File: src/rtl/uart_rx_sink_pkg.sv
// Shared definitions for the UART receive sink: FSM state encodings,
// default parameter values and a small parity helper.
package uart_rx_sink_pkg;

  // Default pclk cycles per UART bit and default receive FIFO depth.
  localparam int DEFAULT_BAUD_DIV   = 868;
  localparam int DEFAULT_FIFO_DEPTH = 16;

  // Receiver FSM states.
  typedef enum logic [2:0] {
    ST_IDLE   = 3'd0,
    ST_START  = 3'd1,
    ST_DATA   = 3'd2,
    ST_PARITY = 3'd3,
    ST_STOP   = 3'd4
  } rx_state_t;

  // Even parity: data bits plus parity bit must hold an even number of ones.
  function automatic logic even_parity_ok(input logic [7:0] data, input logic par_bit);
    return ((^data) == par_bit);
  endfunction

endpackage

File: src/rtl/uart_sink_fifo.sv
// Byte FIFO with first-word-fall-through head register.
// The storage array has no reset and is read through a registered port,
// so rd_data is a register that always holds the current head; it keeps
// its last value while the FIFO is empty.
module uart_sink_fifo
  import uart_rx_sink_pkg::*;
#(
  parameter int DEPTH = DEFAULT_FIFO_DEPTH
) (
  input  logic                     pclk,
  input  logic                     prst,
  input  logic                     wr_en,
  input  logic [7:0]               wr_data,
  input  logic                     rd_en,
  output logic [7:0]               rd_data,
  output logic                     empty,
  output logic                     full,
  output logic [$clog2(DEPTH):0]   count
);

  localparam int AW = $clog2(DEPTH);
  localparam logic [AW:0] FULL_CNT = (AW + 1)'(DEPTH);

  logic [7:0]    mem [DEPTH];
  logic [AW-1:0] wr_ptr_reg;
  logic [AW-1:0] rd_ptr_reg;
  logic [AW-1:0] rd_ptr_next;
  logic [AW:0]   count_reg;
  logic [AW:0]   count_next;
  logic [7:0]    rd_data_reg;
  logic          do_wr;
  logic          do_rd;

  assign empty   = (count_reg == '0);
  assign full    = (count_reg == FULL_CNT);
  assign count   = count_reg;
  assign rd_data = rd_data_reg;

  // A pop on empty is ignored; a push on full is only taken alongside a pop.
  assign do_rd = rd_en && !empty;
  assign do_wr = wr_en && (!full || do_rd);

  // Next read pointer and occupancy; pointers wrap naturally at DEPTH.
  always_comb begin
    rd_ptr_next = do_rd ? rd_ptr_reg + AW'(1) : rd_ptr_reg;
    count_next  = count_reg;
    if (do_wr && !do_rd) begin
      count_next = count_reg + (AW + 1)'(1);
    end else if (!do_wr && do_rd) begin
      count_next = count_reg - (AW + 1)'(1);
    end
  end

  // Storage write port.
  always_ff @(posedge pclk) begin
    if (do_wr) begin
      mem[wr_ptr_reg] <= wr_data;
    end
  end

  // Pointer and occupancy registers.
  always_ff @(posedge pclk) begin
    if (prst) begin
      wr_ptr_reg <= '0;
      rd_ptr_reg <= '0;
      count_reg  <= '0;
    end else begin
      if (do_wr) begin
        wr_ptr_reg <= wr_ptr_reg + AW'(1);
      end
      rd_ptr_reg <= rd_ptr_next;
      count_reg  <= count_next;
    end
  end

  // Head register: fetch the entry at the next read pointer, bypassing the
  // write data when that entry is being written in this same cycle.
  always_ff @(posedge pclk) begin
    if (prst) begin
      rd_data_reg <= '0;
    end else if (count_next != '0) begin
      if (do_wr && (wr_ptr_reg == rd_ptr_next)) begin
        rd_data_reg <= wr_data;
      end else begin
        rd_data_reg <= mem[rd_ptr_next];
      end
    end
  end

endmodule

File: src/rtl/uart_rx_sink.sv
// UART receiver feeding a FWFT byte FIFO with CTS flow control.
// Optional feature macro: UART_RX_PARITY_EN adds an even-parity bit between
// the data bits and the stop bit; without it par_err is tied low.
module uart_rx_sink
  import uart_rx_sink_pkg::*;
#(
  parameter int BAUD_DIV   = DEFAULT_BAUD_DIV,
  parameter int FIFO_DEPTH = DEFAULT_FIFO_DEPTH
) (
  input  logic                          pclk,
  input  logic                          prst,
  input  logic                          uart_rx_in,
  output logic                          uart_cts,
  input  logic                          rd_en,
  output logic [7:0]                    rd_data,
  output logic                          fifo_empty,
  output logic                          fifo_full,
  output logic [$clog2(FIFO_DEPTH):0]   fifo_count,
  output logic                          frame_err,
  output logic                          ovf_err,
  output logic                          par_err
);

  localparam int TW = $clog2(BAUD_DIV + 1);
  localparam int CW = $clog2(FIFO_DEPTH) + 1;
  localparam logic [TW-1:0] FULL_BIT  = TW'(BAUD_DIV);
  localparam logic [TW-1:0] HALF_BIT  = TW'(BAUD_DIV / 2);
  localparam logic [CW-1:0] CTS_LIMIT = CW'(FIFO_DEPTH - 2);

  logic          rx_meta_reg;
  logic          rx_sync_reg;
  logic          rx_prev_reg;
  logic          fall_edge;
  rx_state_t     state_reg;
  logic [TW-1:0] timer_reg;
  logic [2:0]    bit_idx_reg;
  logic [7:0]    shift_reg;
  logic          tick;
  logic          par_bad;
  logic          push_req;
  logic          frame_err_reg;
  logic          ovf_err_reg;
  logic          cts_reg;

  // Two-flop synchronizer plus one history flop for falling-edge detection.
  always_ff @(posedge pclk) begin
    if (prst) begin
      rx_meta_reg <= 1'b1;
      rx_sync_reg <= 1'b1;
      rx_prev_reg <= 1'b1;
    end else begin
      rx_meta_reg <= uart_rx_in;
      rx_sync_reg <= rx_meta_reg;
      rx_prev_reg <= rx_sync_reg;
    end
  end

  // Only a genuine high-to-low transition arms the receiver, so after a
  // framing error the line has to go back high before a new frame starts.
  assign fall_edge = rx_prev_reg && !rx_sync_reg;

  // The timer counts down from its load value; a sample point is the cycle
  // where it reads 1, giving exactly load-value cycles between samples.
  assign tick = (timer_reg == TW'(1));

  // A byte is pushed at the stop sample when the stop bit is good and the
  // parity (if present) matched.
  assign push_req = (state_reg == ST_STOP) && tick && rx_sync_reg && !par_bad;

`ifdef UART_RX_PARITY_EN
  logic par_bad_reg;
  logic par_err_reg;

  assign par_bad = par_bad_reg;
  assign par_err = par_err_reg;
`else
  assign par_bad = 1'b0;
  assign par_err = 1'b0;
`endif

  // Receiver FSM: start validation, LSB-first data, optional parity, stop.
  always_ff @(posedge pclk) begin
    if (prst) begin
      state_reg     <= ST_IDLE;
      timer_reg     <= '0;
      bit_idx_reg   <= '0;
      shift_reg     <= '0;
      frame_err_reg <= 1'b0;
`ifdef UART_RX_PARITY_EN
      par_bad_reg   <= 1'b0;
      par_err_reg   <= 1'b0;
`endif
    end else begin
      frame_err_reg <= 1'b0;
`ifdef UART_RX_PARITY_EN
      par_err_reg   <= 1'b0;
`endif
      case (state_reg)
        ST_IDLE: begin
          if (fall_edge) begin
            timer_reg <= HALF_BIT;
            state_reg <= ST_START;
          end
        end
        ST_START: begin
          if (tick) begin
            if (!rx_sync_reg) begin
              timer_reg   <= FULL_BIT;
              bit_idx_reg <= '0;
              state_reg   <= ST_DATA;
            end else begin
              state_reg <= ST_IDLE;
            end
          end else begin
            timer_reg <= timer_reg - TW'(1);
          end
        end
        ST_DATA: begin
          if (tick) begin
            shift_reg   <= {rx_sync_reg, shift_reg[7:1]};
            timer_reg   <= FULL_BIT;
            bit_idx_reg <= bit_idx_reg + 3'd1;
            if (bit_idx_reg == 3'd7) begin
`ifdef UART_RX_PARITY_EN
              state_reg <= ST_PARITY;
`else
              state_reg <= ST_STOP;
`endif
            end
          end else begin
            timer_reg <= timer_reg - TW'(1);
          end
        end
`ifdef UART_RX_PARITY_EN
        ST_PARITY: begin
          if (tick) begin
            par_bad_reg <= !even_parity_ok(shift_reg, rx_sync_reg);
            timer_reg   <= FULL_BIT;
            state_reg   <= ST_STOP;
          end else begin
            timer_reg <= timer_reg - TW'(1);
          end
        end
`endif
        ST_STOP: begin
          if (tick) begin
            frame_err_reg <= !rx_sync_reg;
`ifdef UART_RX_PARITY_EN
            par_err_reg   <= par_bad_reg;
`endif
            state_reg     <= ST_IDLE;
          end else begin
            timer_reg <= timer_reg - TW'(1);
          end
        end
        default: begin
          state_reg <= ST_IDLE;
        end
      endcase
    end
  end

  // Overflow pulse and registered clear-to-send derived from occupancy.
  always_ff @(posedge pclk) begin
    if (prst) begin
      ovf_err_reg <= 1'b0;
      cts_reg     <= 1'b1;
    end else begin
      ovf_err_reg <= push_req && fifo_full && !rd_en;
      cts_reg     <= (fifo_count < CTS_LIMIT);
    end
  end

  assign frame_err = frame_err_reg;
  assign ovf_err   = ovf_err_reg;
  assign uart_cts  = cts_reg;

  uart_sink_fifo #(
    .DEPTH (FIFO_DEPTH)
  ) u_fifo (
    .pclk    (pclk),
    .prst    (prst),
    .wr_en   (push_req),
    .wr_data (shift_reg),
    .rd_en   (rd_en),
    .rd_data (rd_data),
    .empty   (fifo_empty),
    .full    (fifo_full),
    .count   (fifo_count)
  );

endmodule

File: config.mk
export PLATFORM = asap7
export DESIGN_NAME = uart_rx_sink
export DESIGN_NICKNAME = d
export VERILOG_FILES = /design/src/rtl/uart_rx_sink_pkg.sv /design/src/rtl/uart_sink_fifo.sv /design/src/rtl/uart_rx_sink.sv
export SDC_FILE = /design/constraint.sdc
export NUM_CORES = 1
export LEC_CHECK = 0
export BUFFER_PORTS_ARGS = -buffer_cell BUFx2_ASAP7_75t_R
export CAP_MARGIN = 10
export CELL_PAD_IN_SITES_DETAIL_PLACEMENT = 1
export CELL_PAD_IN_SITES_GLOBAL_PLACEMENT = 2
export CORE_ASPECT_RATIO = 1.75
export CORE_MARGIN = 1
export CORE_UTILIZATION = 39
export CORNER = BC
export CTS_BUF_LIST = BUFx8_ASAP7_75t_R
export DETAILED_ROUTE_END_ITERATION = 16
export GPL_TIMING_DRIVEN = 0
export PLACE_DENSITY = 0.77
export SLEW_MARGIN = 20
export SYNTH_ARGS = -nofsm -noshare
export SYNTH_HDL_FRONTEND = slang
export SYNTH_SLANG_ARGS = --single-unit
File: constraint.sdc
# times in ps, capacitances in fF
create_clock -name pclk -period 250 [get_ports pclk]
set_clock_uncertainty 5 [all_clocks]
set_input_delay 0 -clock pclk [delete_from_list [all_inputs] [get_ports pclk]]
set_output_delay 0 -clock pclk [all_outputs]
set_load 3 [all_outputs]
==> qor.txt, run 1 <==
Clock sinks -> 179
Worst EP required -> 282 ps
CP arrival -> 325 ps
Failing checks -> negative setup slack
Port buffer count -> 20
WL M4 -> 140 µm
Syn avg cell area -> 0.131 µm²
Seq/Total Area, Yosys -> 0.406
Status -> finished, violations left
Via Count -> 9233
Share of cells above drive strength 1 -> 0.450
Top cells by area, synth -> DFFHQNx1 41%, OA21x2 12%, NAND2x1 9.9%, AO21x1 6.3%, AND2x2 3.5%
HP Start -> prst
# IOs -> 23
Final setup TNS -> -315 ps
Final hold slack -> 1.66 ps
Final Critical Period -> 293 ps
Setup violations, final -> 17
Max_cap viols -> 0
Area leader, netlist -> DFFHQNx1
Antenna-violating nets left -> 0
CTS tree -> built
Synthesis Warnings -> 1
Final WS setup -> -42.7 ps
Largest net degree at the start of global routing -> 17
Fin. Hold Viols -> 0
Syn nets -> 988
GRT Residual Overflow -> 0
HP Class -> in -> reg
Max reg flops -> 128
Drc violations -> 0
Number of vias per cell -> 7.26
FILL cells -> 2098
Crit path kind -> reg -> reg
Worst slew pin tran -> 70.4 ps
Total die area -> 409 µm²
CTS Buf Count -> 17
H-tree depth -> 4
Root Driver -> BUFx8
#FFs+latches synth -> 179
P per Cell Area -> 25000 nW/µm²
GP Congestion -> 0.579
Fin crit share -> 1.17
Initial DRC Count -> 127
Diodes inserted -> 0
Max_slew headroom -> 0.780
Global-route wire length before repair -> 5150 µm
Post-synth cell types -> 42
Nets -> 1086
First-pass DRT Iterations -> 4
Tot Pwr -> 0.00377 W
Total Wirelength -> 3570 µm
Asr flop ratio synth -> 0
Post-synth top flop -> DFFHQNx1
Startpoint Class -> register
Crit. End Element -> register
Unrepaired setup endpoints after global routing -> yes
Synthesized cell area -> 129 µm²
Crit path from -> u_fifo.count[4]
# rows -> 88
Area of the multi-input gates -> 71.4 µm²
Achievable Freq -> 3.42 GHz
M3 layer wire length in the routed design -> 2150 µm
Post-DP HPWL -> 2660 µm
Starting Density -> 0.396
Leak Pwr -> 113 nW
DR WL/cell -> 2.81 µm
Critical Path Fanout Max -> 7
Maximum VDD drop -> 0.00539 V
Gate Count Post-Synth -> 984
Fin cells -> 1271
Die Span Y -> 26.0 µm
Synth top area share -> 0.406
Crit Reg-Reg Startpoint -> u_fifo.count[4]
Core area -> 325 µm²
CTS clk-pin slew, worst paths -> 16 ps
Longest Clk Path Bufs -> 2
Slew Viols, Final -> 0
Commonest non-fill, non-tap cell in the layout -> DFFHQNx1
Final core area utilization -> 0.463
M2 WL -> 1190 µm
Global-route usage over all layers -> 0.106
FF+latch area -> 52.2 µm²
Commonest cells after routing, fill and taps aside -> 176 x DFFHQNx1, 145 x OA21x2, 125 x NAND2x1
Clk Latency, worst-skew pair -> 52 ps
Chip Width -> 15.7 µm
DP Cell Count -> 1180
Vias in the first global route -> 8765
Layout overhead on the synthesized area -> 16.9%
[metrics by stage]
stage	worst slack [ps]	instance area, µm²
3_5_place_dp	-77.9	137
6_report	-42.7	150
3_3_place_gp	-76.9	137
4_1_cts	-47.7	148
2_1_floorplan	-37.8	130
5_1_grt	-48.8	150
[cell families after synthesis]
family,synth area share
compound gates,0.278
simple gates,0.234
flops,0.406
buf+inv,0.0605
xor+xnor,0.0217
other cells,0.000340
[routing by layer]
layer / track usage / part of all wire
M2: 0.187 / 0.33
M3: 0.266 / 0.60
M4: 0.0196 / 0.039
M5: 0.0297 / 0.026
M6: 0 / 0
M7: 0 / 0
[report_power, final]
part	internal (W)	total, W	leakage, nW	switching, W
clock	0.000371	0.000798	3.62	0.000427
sequential	0.00118	0.00122	24.3	0.0000403
combinational	0.000918	0.00175	85.2	0.000832
total	0.00247	0.00377	113	0.00130
[area by class of cell]
class,instances,area share
plain buffers,55,0.0379
clock buffers,19,0.0221
clock inverters,13,0.00960
inverters,54,0.0159
multi-input cells,682,0.475
flip-flops and latches,179,0.347
well taps,176,0.0341
tie cells,1,0.000291
repair buffers,92,0.0579
[cells in the mapped netlist, drive strengths merged, types with 4 or more instances]
library cell and number:
OR4 11, AO21 92, OA21 145, OR2 20
NAND2 147, DFFHQN 179, AO221 10, AND3 38
OA211 30, AND4 8, AND2 53, OR5 8
XNOR2 14, AOI21 17, OR3 16, INV 54
BUF 69, AOI221 5, OAI21 10, AO32 5
AO33 4, NOR2 22, AND5 5, AOI22 4
[worst max-delay path: stages, from the launching register on]
cell      delay [ps]
DFFHQNx1          45
AND5x2            34
OR3x1             25
BUFx6f            15
AND2x4            17
BUFx12f           14
BUFx12f           13
AO21x1            16
AO21x1            15
OA211x2           29
OR4x1             31
AOI221x1          13
[path summary, 6_finish.rpt]
kind	slack, ps	to	cells past startpoint
setup / recovery	-43	u_fifo.rd_data[1]	11
hold / removal	2	u_fifo.rd_data[3]	5
setup reg to reg	-43	u_fifo.rd_data[1]	11
hold reg to reg	28	rx_sync_reg	1
[repair_timing]
action,in CTS,in global routing
cloned,2,2
gates resized for setup,56,20
endpoints found under the setup margin,145,64
hold buffers,9,0
endpoints found under the hold margin,17,0
pin swaps,27,16
setup buffers,45,16
Power figures use the tool's default switching activity.
==> inputs of run 2 (changes only) <==
==> constraint.sdc (replaced) <==
# times in ps, capacitances in fF
create_clock -name pclk -period 250 [get_ports pclk]
set_clock_uncertainty 5 [all_clocks]
set_input_delay 12.5 -clock pclk [delete_from_list [all_inputs] [get_ports pclk]]
set_output_delay 12.5 -clock pclk [all_outputs]
set_load 3 [all_outputs]
==> run 2 against run 1 <==
The run still ends with negative setup slack unresolved. Non-clock buffer count down 2. Cell area is essentially flat. Global-route usage about the same. Die area did not move. Fmax hardly changed. Power about the same. Setup slack worse by 0.29 ps. Count of clock-buffer cells in the layout unchanged. Largest cell class unchanged. Largest power group unchanged.
==> qor.txt, run 2 (synthesis results as in run 1) <==
WL M4 -> 138 µm (-1.4%)
CTS tree -> built
Crit. End Element -> register
Fin cells -> 1269 (-0.16%)
Sequential cell fraction of total power -> 0.323 (about the same)
CP arrival -> 325 ps (about the same)
Slowest stage delay, CP -> 45 ps (about the same)
Clock sinks -> 179 (unchanged)
Maximum VDD drop -> 0.00540 V (+0.11%)
Die Span Y -> 26.0 µm (unchanged)
Final WS setup -> -43.0 ps (-0.289 ps)
CTS Buf Count -> 17 (unchanged)
Slew Viols, Final -> 0 (unchanged)
Crit path kind -> reg -> reg
Max_slew headroom -> 0.780 (about the same)
Final hold slack -> 6.07 ps (+4.41 ps)
Final Critical Period -> 293 ps (+0.289 ps)
Fin. Hold Viols -> 0 (unchanged)
Largest net degree at the start of global routing -> 17 (unchanged)
First-pass DRT Iterations -> 4 (unchanged)
Total die area -> 409 µm² (unchanged)
Final setup TNS -> -323 ps (-8.38 ps)
Global-route usage over all layers -> 0.106 (-0.000152)
Leak Pwr -> 113 nW (about the same)
Nets -> 1084 (-0.18%)
Post-DP HPWL -> 2660 µm (unchanged)
Max_cap viols -> 0 (unchanged)
Achievable Freq -> 3.41 GHz (about the same)
Status -> finished, violations left
Hold path cells -> 5 (unchanged)
Drc violations -> 0 (unchanged)
Total Wirelength -> 3570 µm (-0.14%)
Fin crit share -> 1.17 (about the same)
Port buffer count -> 20 (unchanged)
# IOs -> 23 (unchanged)
Starting Density -> 0.396 (unchanged)
Sw Ratio -> 0.345 (about the same)
Failing checks -> negative setup slack
GP Congestion -> 0.579 (unchanged)
Via Count -> 9234 (+0.011%)
Chip Width -> 15.7 µm (unchanged)
Register-to-Register Path Depth -> 11 (unchanged)
DR WL/cell -> 2.81 µm (about the same)
Initial DRC Count -> 100 (-21%)
P per Cell Area -> 25100 nW/µm² (about the same)
M3 layer wire length in the routed design -> 2150 µm (about the same)
Tot Pwr -> 0.00376 W (about the same)
Unrepaired setup endpoints after global routing -> yes
Longest Clk Path Bufs -> 2 (unchanged)
Number of vias per cell -> 7.28 (+0.17%)
Global-route wire length before repair -> 5150 µm (-0.14%)
DP Cell Count -> 1180 (unchanged)
Comb pwr share -> 0.465 (about the same)
Clk Latency, worst-skew pair -> 52 ps (about the same)
Commonest non-fill, non-tap cell in the layout -> DFFHQNx1
Worst EP required -> 282 ps (about the same)
CTS clk-pin slew, worst paths -> 15 ps (about the same)
Max reg flops -> 128 (unchanged)
Core area -> 325 µm² (unchanged)
Layout overhead on the synthesized area -> 16.8% (about the same)
# rows -> 88 (unchanged)
Critical Path Fanout Max -> 7 (unchanged)
Root Driver -> BUFx8
Commonest cells after routing, fill and taps aside -> 176 x DFFHQNx1, 145 x OA21x2, 125 x NAND2x1
GRT Residual Overflow -> 0 (unchanged)
Pint -> 0.00247 W (about the same)
CP max-delay cell -> DFFHQNx1
Switching power -> 0.00130 W (about the same)
Worst slew pin tran -> 70.3 ps (-0.0734 ps)
Startpoint Class -> register
M2 WL -> 1190 µm (about the same)
HP Class -> in -> reg
Vias in the first global route -> 8748 (-0.19%)
Design area -> 150 µm² (about the same)
Diodes inserted -> 0 (unchanged)
Share of cells above drive strength 1 -> 0.449 (-0.00101)
Worst path cell trace -> AND5x2 -> OR3x1 -> BUFx6f -> AND2x4 -> BUFx12f -> BUFx12f -> AO21x1 -> AO21x1 -> OA211x2 -> OR4x1 -> AOI221x1
H-tree depth -> 4 (unchanged)
Clock power share -> 0.212 (about the same)
Post-placement cell area -> 137 µm² (unchanged)
Setup violations, final -> 16 (-1)
Antenna-violating nets left -> 0 (unchanged)
## run 2: per-stage QoR
| step | util | worst slack [ps] |
|---|---|---|
| finish | 0.463 | -43.0 |
| global placement | 0.422 | -76.9 |
| CTS | 0.456 | -47.7 |
| detailed placement | 0.422 | -77.9 |
| floorplan | - | -37.8 |
| global route | 0.463 | -48.8 |
## run 2: area by class of cell
type | count | area, µm²
clock buffers | 19 | 3.32
tie cells | 1 | 0.0437
fillers | 2097 | 174
flip-flops and latches | 179 | 52.2
inverters | 54 | 2.39
multi-input cells | 682 | 71.4
well taps | 176 | 5.13
plain buffers | 55 | 5.70
clock inverters | 13 | 1.44
repair buffers | 90 | 8.56
## run 2: path summary, 6_finish.rpt
| check | startpoint | to | slack (ps) |
|---|---|---|---|
| hold reg to reg | rx_meta_reg | rx_sync_reg | 28 |
| setup / recovery | u_fifo.count[4] | u_fifo.rd_data[1] | -43 |
| hold / removal | uart_rx_in | rx_meta_reg | 6 |
| setup reg to reg | u_fifo.count[4] | u_fifo.rd_data[1] | -43 |
## run 2: worst max-delay path: cells and delay by family, from the launching register on
| family | cells | cell delay, ps |
|---|---|---|
| AO/OA/AOI/OAI | 4 | 73 |
| buffers and inverters | 3 | 42 |
| flip-flops | 1 | 45 |
| AND/OR/NAND/NOR | 4 | 107 |
## run 2: power groups by stage
stage	Combinational (W)	Sequential [W]	Clock (W)
final	0.00175	0.00122	0.000797
after global routing	0.00180	0.00122	0.000829
after CTS	0.00173	0.00122	0.000800
after detailed placement	0.00149	0.00126	0
after global placement	0.00149	0.00126	0
after floorplan	0.00123	0.00125	0
## run 2: repair_timing
item	CTS	global route
gates cloned	2	2
endpoints found under the setup margin	145	64
resized for setup	56	20
setup buffers	45	16
hold buffers	7	0
pin swaps	27	16
endpoints found under the hold margin	8	0
## run 2: routing by layer
| layer | vias up | GRT usage | share of wire |
|---|---|---|---|
| M1 | 3588 | - | - |
| M3 | 291 | 0.265 | 0.60 |
| M7 | - | 0 | 0 |
| M6 | 0 | 0 | 0 |
| M2 | 5306 | 0.187 | 0.33 |
| M4 | 47 | 0.0196 | 0.039 |
| M5 | 2 | 0.0297 | 0.026 |
==> inputs of run 3 (changes only) <==
--- a/config.mk
+++ b/config.mk
@@ -5,6 +5,7 @@
 export SDC_FILE = /design/constraint.sdc
 export NUM_CORES = 1
 export LEC_CHECK = 0
+export ABC_AREA = 1
 export BUFFER_PORTS_ARGS = -buffer_cell BUFx2_ASAP7_75t_R
 export CAP_MARGIN = 10
 export CELL_PAD_IN_SITES_DETAIL_PLACEMENT = 1
@@ -16,8 +17,10 @@
 export CTS_BUF_LIST = BUFx8_ASAP7_75t_R
 export DETAILED_ROUTE_END_ITERATION = 16
 export GPL_TIMING_DRIVEN = 0
-export PLACE_DENSITY = 0.77
+export PLACE_DENSITY = 0.78
 export SLEW_MARGIN = 20
 export SYNTH_ARGS = -nofsm -noshare
 export SYNTH_HDL_FRONTEND = slang
+export SYNTH_HIERARCHICAL = 1
+export SYNTH_MINIMUM_KEEP_SIZE = 0
 export SYNTH_SLANG_ARGS = --single-unit
==> run 3 against run 2 <==
The flow still finishes with violations (negative setup slack). Sequential share of layout area decreased by 5.2 points. Count of clock-buffer cells in the layout unchanged. Critical endpoint is now u_fifo/rd_data[5]. Cell area rose by 18%. Non-clock buffer count grew 41. Global-route usage shrank 0.54 points. Register-to-register slack lost 6 ps. Critical path depth up 2. Power grew 34%. Via count up 7.4%. First-iteration DRC count grew 6.0%.
==> qor.txt, run 3 <==
Status -> finished, violations left
Failing checks -> negative setup slack
Synthesized cell area -> 146 µm² (+13%)
Pint -> 0.00263 W (+6.8%)
Number of vias per cell -> 6.58 (-9.6%)
Final Critical Period -> 299 ps (+5.59 ps)
Global-route usage over all layers -> 0.100 (-0.00540)
Post-synth cell types -> 32 (-24%)
Achievable Freq -> 3.35 GHz (-1.9%)
First-pass DRT Iterations -> 5 (+1)
Max_cap viols -> 0 (unchanged)
Clock sinks -> 179 (unchanged)
Worst path cell trace -> NAND2x2 -> NOR2x2 -> AOI21x1 -> XOR2x2 -> INVx1 -> BUFx4f -> NAND2x1 -> NAND2x1 -> NAND2x1 -> OAI21x1 -> OAI21x1 -> OAI21x1 -> AOI21x1
Unrepaired setup endpoints after global routing -> yes
Port buffer count -> 20 (unchanged)
Setup violations, final -> 137 (+121)
Chip Width -> 16.6 µm (+5.7%)
Pre-CTS setup slack -> -102 ps (-24.4 ps)
Clk Latency, worst-skew pair -> 52 ps (about the same)
Leak Pwr -> 130 nW (+15%)
Synth top area share -> 0.358 (-0.0480)
Slew Viols, Final -> 0 (unchanged)
DR WL/cell -> 2.49 µm (-11%)
Synth top cells by count -> 200 x NAND2x1, 179 x DFFHQNx1, 143 x NOR2x1, 128 x INVx1, 89 x AOI21x1
Commonest non-fill, non-tap cell in the layout -> DFFHQNx1
Gate Count Post-Synth -> 1163 (+18%)
Hold path cells -> 5 (unchanged)
Final WS setup -> -48.6 ps (-5.59 ps)
Switching power -> 0.00240 W (+85%)
Post-DP HPWL -> 2740 µm (+3.0%)
Drc violations -> 0 (unchanged)
Syn nets -> 1167 (+18%)
HP Class -> in -> reg
Global-route wire length before repair -> 5560 µm (+8.0%)
WP buf/inv -> 2 (-1)
Area of the multi-input gates -> 88.7 µm² (+24%)
Post-synth top flop -> DFFHQNx1
# IOs -> 23 (unchanged)
Nets -> 1310 (+21%)
Area leader, netlist -> DFFHQNx1
# rows -> 94 (+6.8%)
Tot Pwr -> 0.00503 W (+34%)
Comb pwr share -> 0.597 (+0.132)
CP Depth -> 13 (+2)
P per Cell Area -> 28500 nW/µm² (+14%)
GRT Residual Overflow -> 0 (unchanged)
Sequential cell fraction of total power -> 0.245 (-0.078)
Worst EP required -> 284 ps (+2 ps)
FF+latch area -> 52.3 µm² (+0.20%)
Clock power share -> 0.158 (-0.054)
Diodes inserted -> 0 (unchanged)
Sw Ratio -> 0.477 (+0.131)
CTS Buf Count -> 17 (unchanged)
Final setup TNS -> -3793 ps (-3469 ps)
Worst slew pin tran -> 107 ps (+37.0 ps)
Max reg flops -> 128 (unchanged)
Fin crit share -> 1.19 (+0.0223)
Initial DRC Count -> 106 (+6.0%)
Top cells by area, synth -> DFFHQNx1 36%, NAND2x1 12%, NOR2x1 8.6%, AOI21x1 7.1%, OAI21x1 5.5%
CTS clk-pin slew, worst paths -> 15 ps (about the same)
Longest Clk Path Bufs -> 2 (unchanged)
Slowest stage delay, CP -> 52 ps (+6 ps)
Maximum VDD drop -> 0.00649 V (+20%)
Total Wirelength -> 3750 µm (+5.3%)
FILL cells -> 2426 (+16%)
CP arrival -> 333 ps (+8 ps)
Share of cells above drive strength 1 -> 0.365 (-0.0846)
Synthesis Warnings -> 33 (+32)
Critical path's top delay family -> simple AND/OR/NAND/NOR gates
Commonest cells after routing, fill and taps aside -> 169 x DFFHQNx1, 128 x INVx1, 127 x NAND2x1
Antenna-violating nets left -> 0 (unchanged)
CP max-delay cell -> DFFHQNx2
Critical Path Fanout Max -> 10 (+3)
Starting Density -> 0.394 (-0.00203)
Root Driver -> BUFx8
Syn avg cell area -> 0.125 µm² (-4.0%)
#FFs+latches synth -> 179 (unchanged)
Fin. Hold Viols -> 0 (unchanged)
Layout overhead on the synthesized area -> 21.2%
Register-to-Register Path Depth -> 13 (+2)
Die Span Y -> 27.6 µm (+6.0%)
Largest net degree at the start of global routing -> 17 (unchanged)
CTS tree -> built
Total die area -> 458 µm² (+12%)
H-tree depth -> 4 (unchanged)
Startpoint Class -> register
Max_slew headroom -> 0.665 (-0.116)
Vias in the first global route -> 9735 (+11%)
Crit. End Element -> register
Seq/Total Area, Yosys -> 0.358 (-0.0480)
Final core area utilization -> 0.478 (+0.0148)
Via Count -> 9917 (+7.4%)
GP Congestion -> 0.582 (+0.48%)
Count leader, synth -> NAND2x1
Asr flop ratio synth -> 0 (unchanged)
Core area -> 370 µm² (+14%)
Crit path kind -> reg -> reg
[run 3: layout make-up]
| cell class | count | area share |
|---|---|---|
| plain buffers | 62 | 0.0382 |
| well taps | 188 | 0.0310 |
| multi-input cells | 782 | 0.502 |
| inverters | 139 | 0.0362 |
| clock inverters | 13 | 0.00586 |
| tie cells | 1 | 0.000247 |
| flip-flops and latches | 179 | 0.296 |
| repair buffers | 124 | 0.0719 |
| clock buffers | 19 | 0.0188 |
[run 3: per-layer routing]
| layer | vias to the layer above | routed length, µm | global-route usage |
|---|---|---|---|
| M7 | - | 0 | 0 |
| M6 | 0 | 0 | 0 |
| M5 | 0 | 71 | 0.0260 |
| M4 | 46 | 102 | 0.0153 |
| M3 | 242 | 2350 | 0.256 |
| M2 | 5639 | 1230 | 0.178 |
| M1 | 3990 | - | - |
[run 3: worst paths after layout]
kind                        to  slack, ps            start
max          u_fifo/rd_data[5]        -49  u_fifo/count[1]
min                    ovf_err          6            rd_en
max reg2reg  u_fifo/rd_data[5]        -49  u_fifo/count[1]
min reg2reg        rx_sync_reg         26      rx_meta_reg
[run 3: worst register-to-register path, stage by stage (launching register included)]
cell and delay [ps]:
DFFHQNx2 52, NAND2x2 18, NOR2x2 15, AOI21x1 21, XOR2x2 41, INVx1 16
BUFx4f 21, NAND2x1 28, NAND2x1 9, NAND2x1 16, OAI21x1 12, OAI21x1 12
OAI21x1 12, AOI21x1 11
[run 3: cell families (layout without fill, tap and decap cells)]
logic type	count (synthesis)	after routing	share of synthesized area
buffers and inverters	201	357	0.0805
other	1	1	0.000300
AND/OR/NAND/NOR	425	425	0.284
flip-flops	179	179	0.358
XOR/XNOR	15	15	0.0165
adder cells (fa/ha/maj)	1	1	0.000900
AO/OA/AOI/OAI	341	341	0.260
[run 3: power by group through the flow]
stage               logic (W)  clock network [W]  registers (W)
floorplan             0.00232                  0        0.00127
CTS                   0.00289           0.000805        0.00124
detailed placement    0.00277                  0        0.00128
finish                0.00300           0.000796        0.00123
global route          0.00311           0.000832        0.00123
global placement      0.00276                  0        0.00128
[run 3: metrics by stage]
stage | instances | hold slack, ps | instance area, µm²
4_1_cts | 1474 | 2.68 | 170
5_1_grt | 1507 | 3.26 | 177
3_5_place_dp | 1371 | 23.8 | 154
3_3_place_gp | 1371 | 23.7 | 154
6_report | 1507 | 5.57 | 177
2_1_floorplan | 1163 | 12.1 | 147
[run 3: repair_timing]
action | in CTS | in global routing
resized for setup | 146 | 77
setup endpoints to repair | 145 | 143
hold buffers | 9 | 0
cloned | 16 | 1
pin swaps | 31 | 18
setup buffers | 46 | 33
endpoints found under the hold margin | 39 | 0
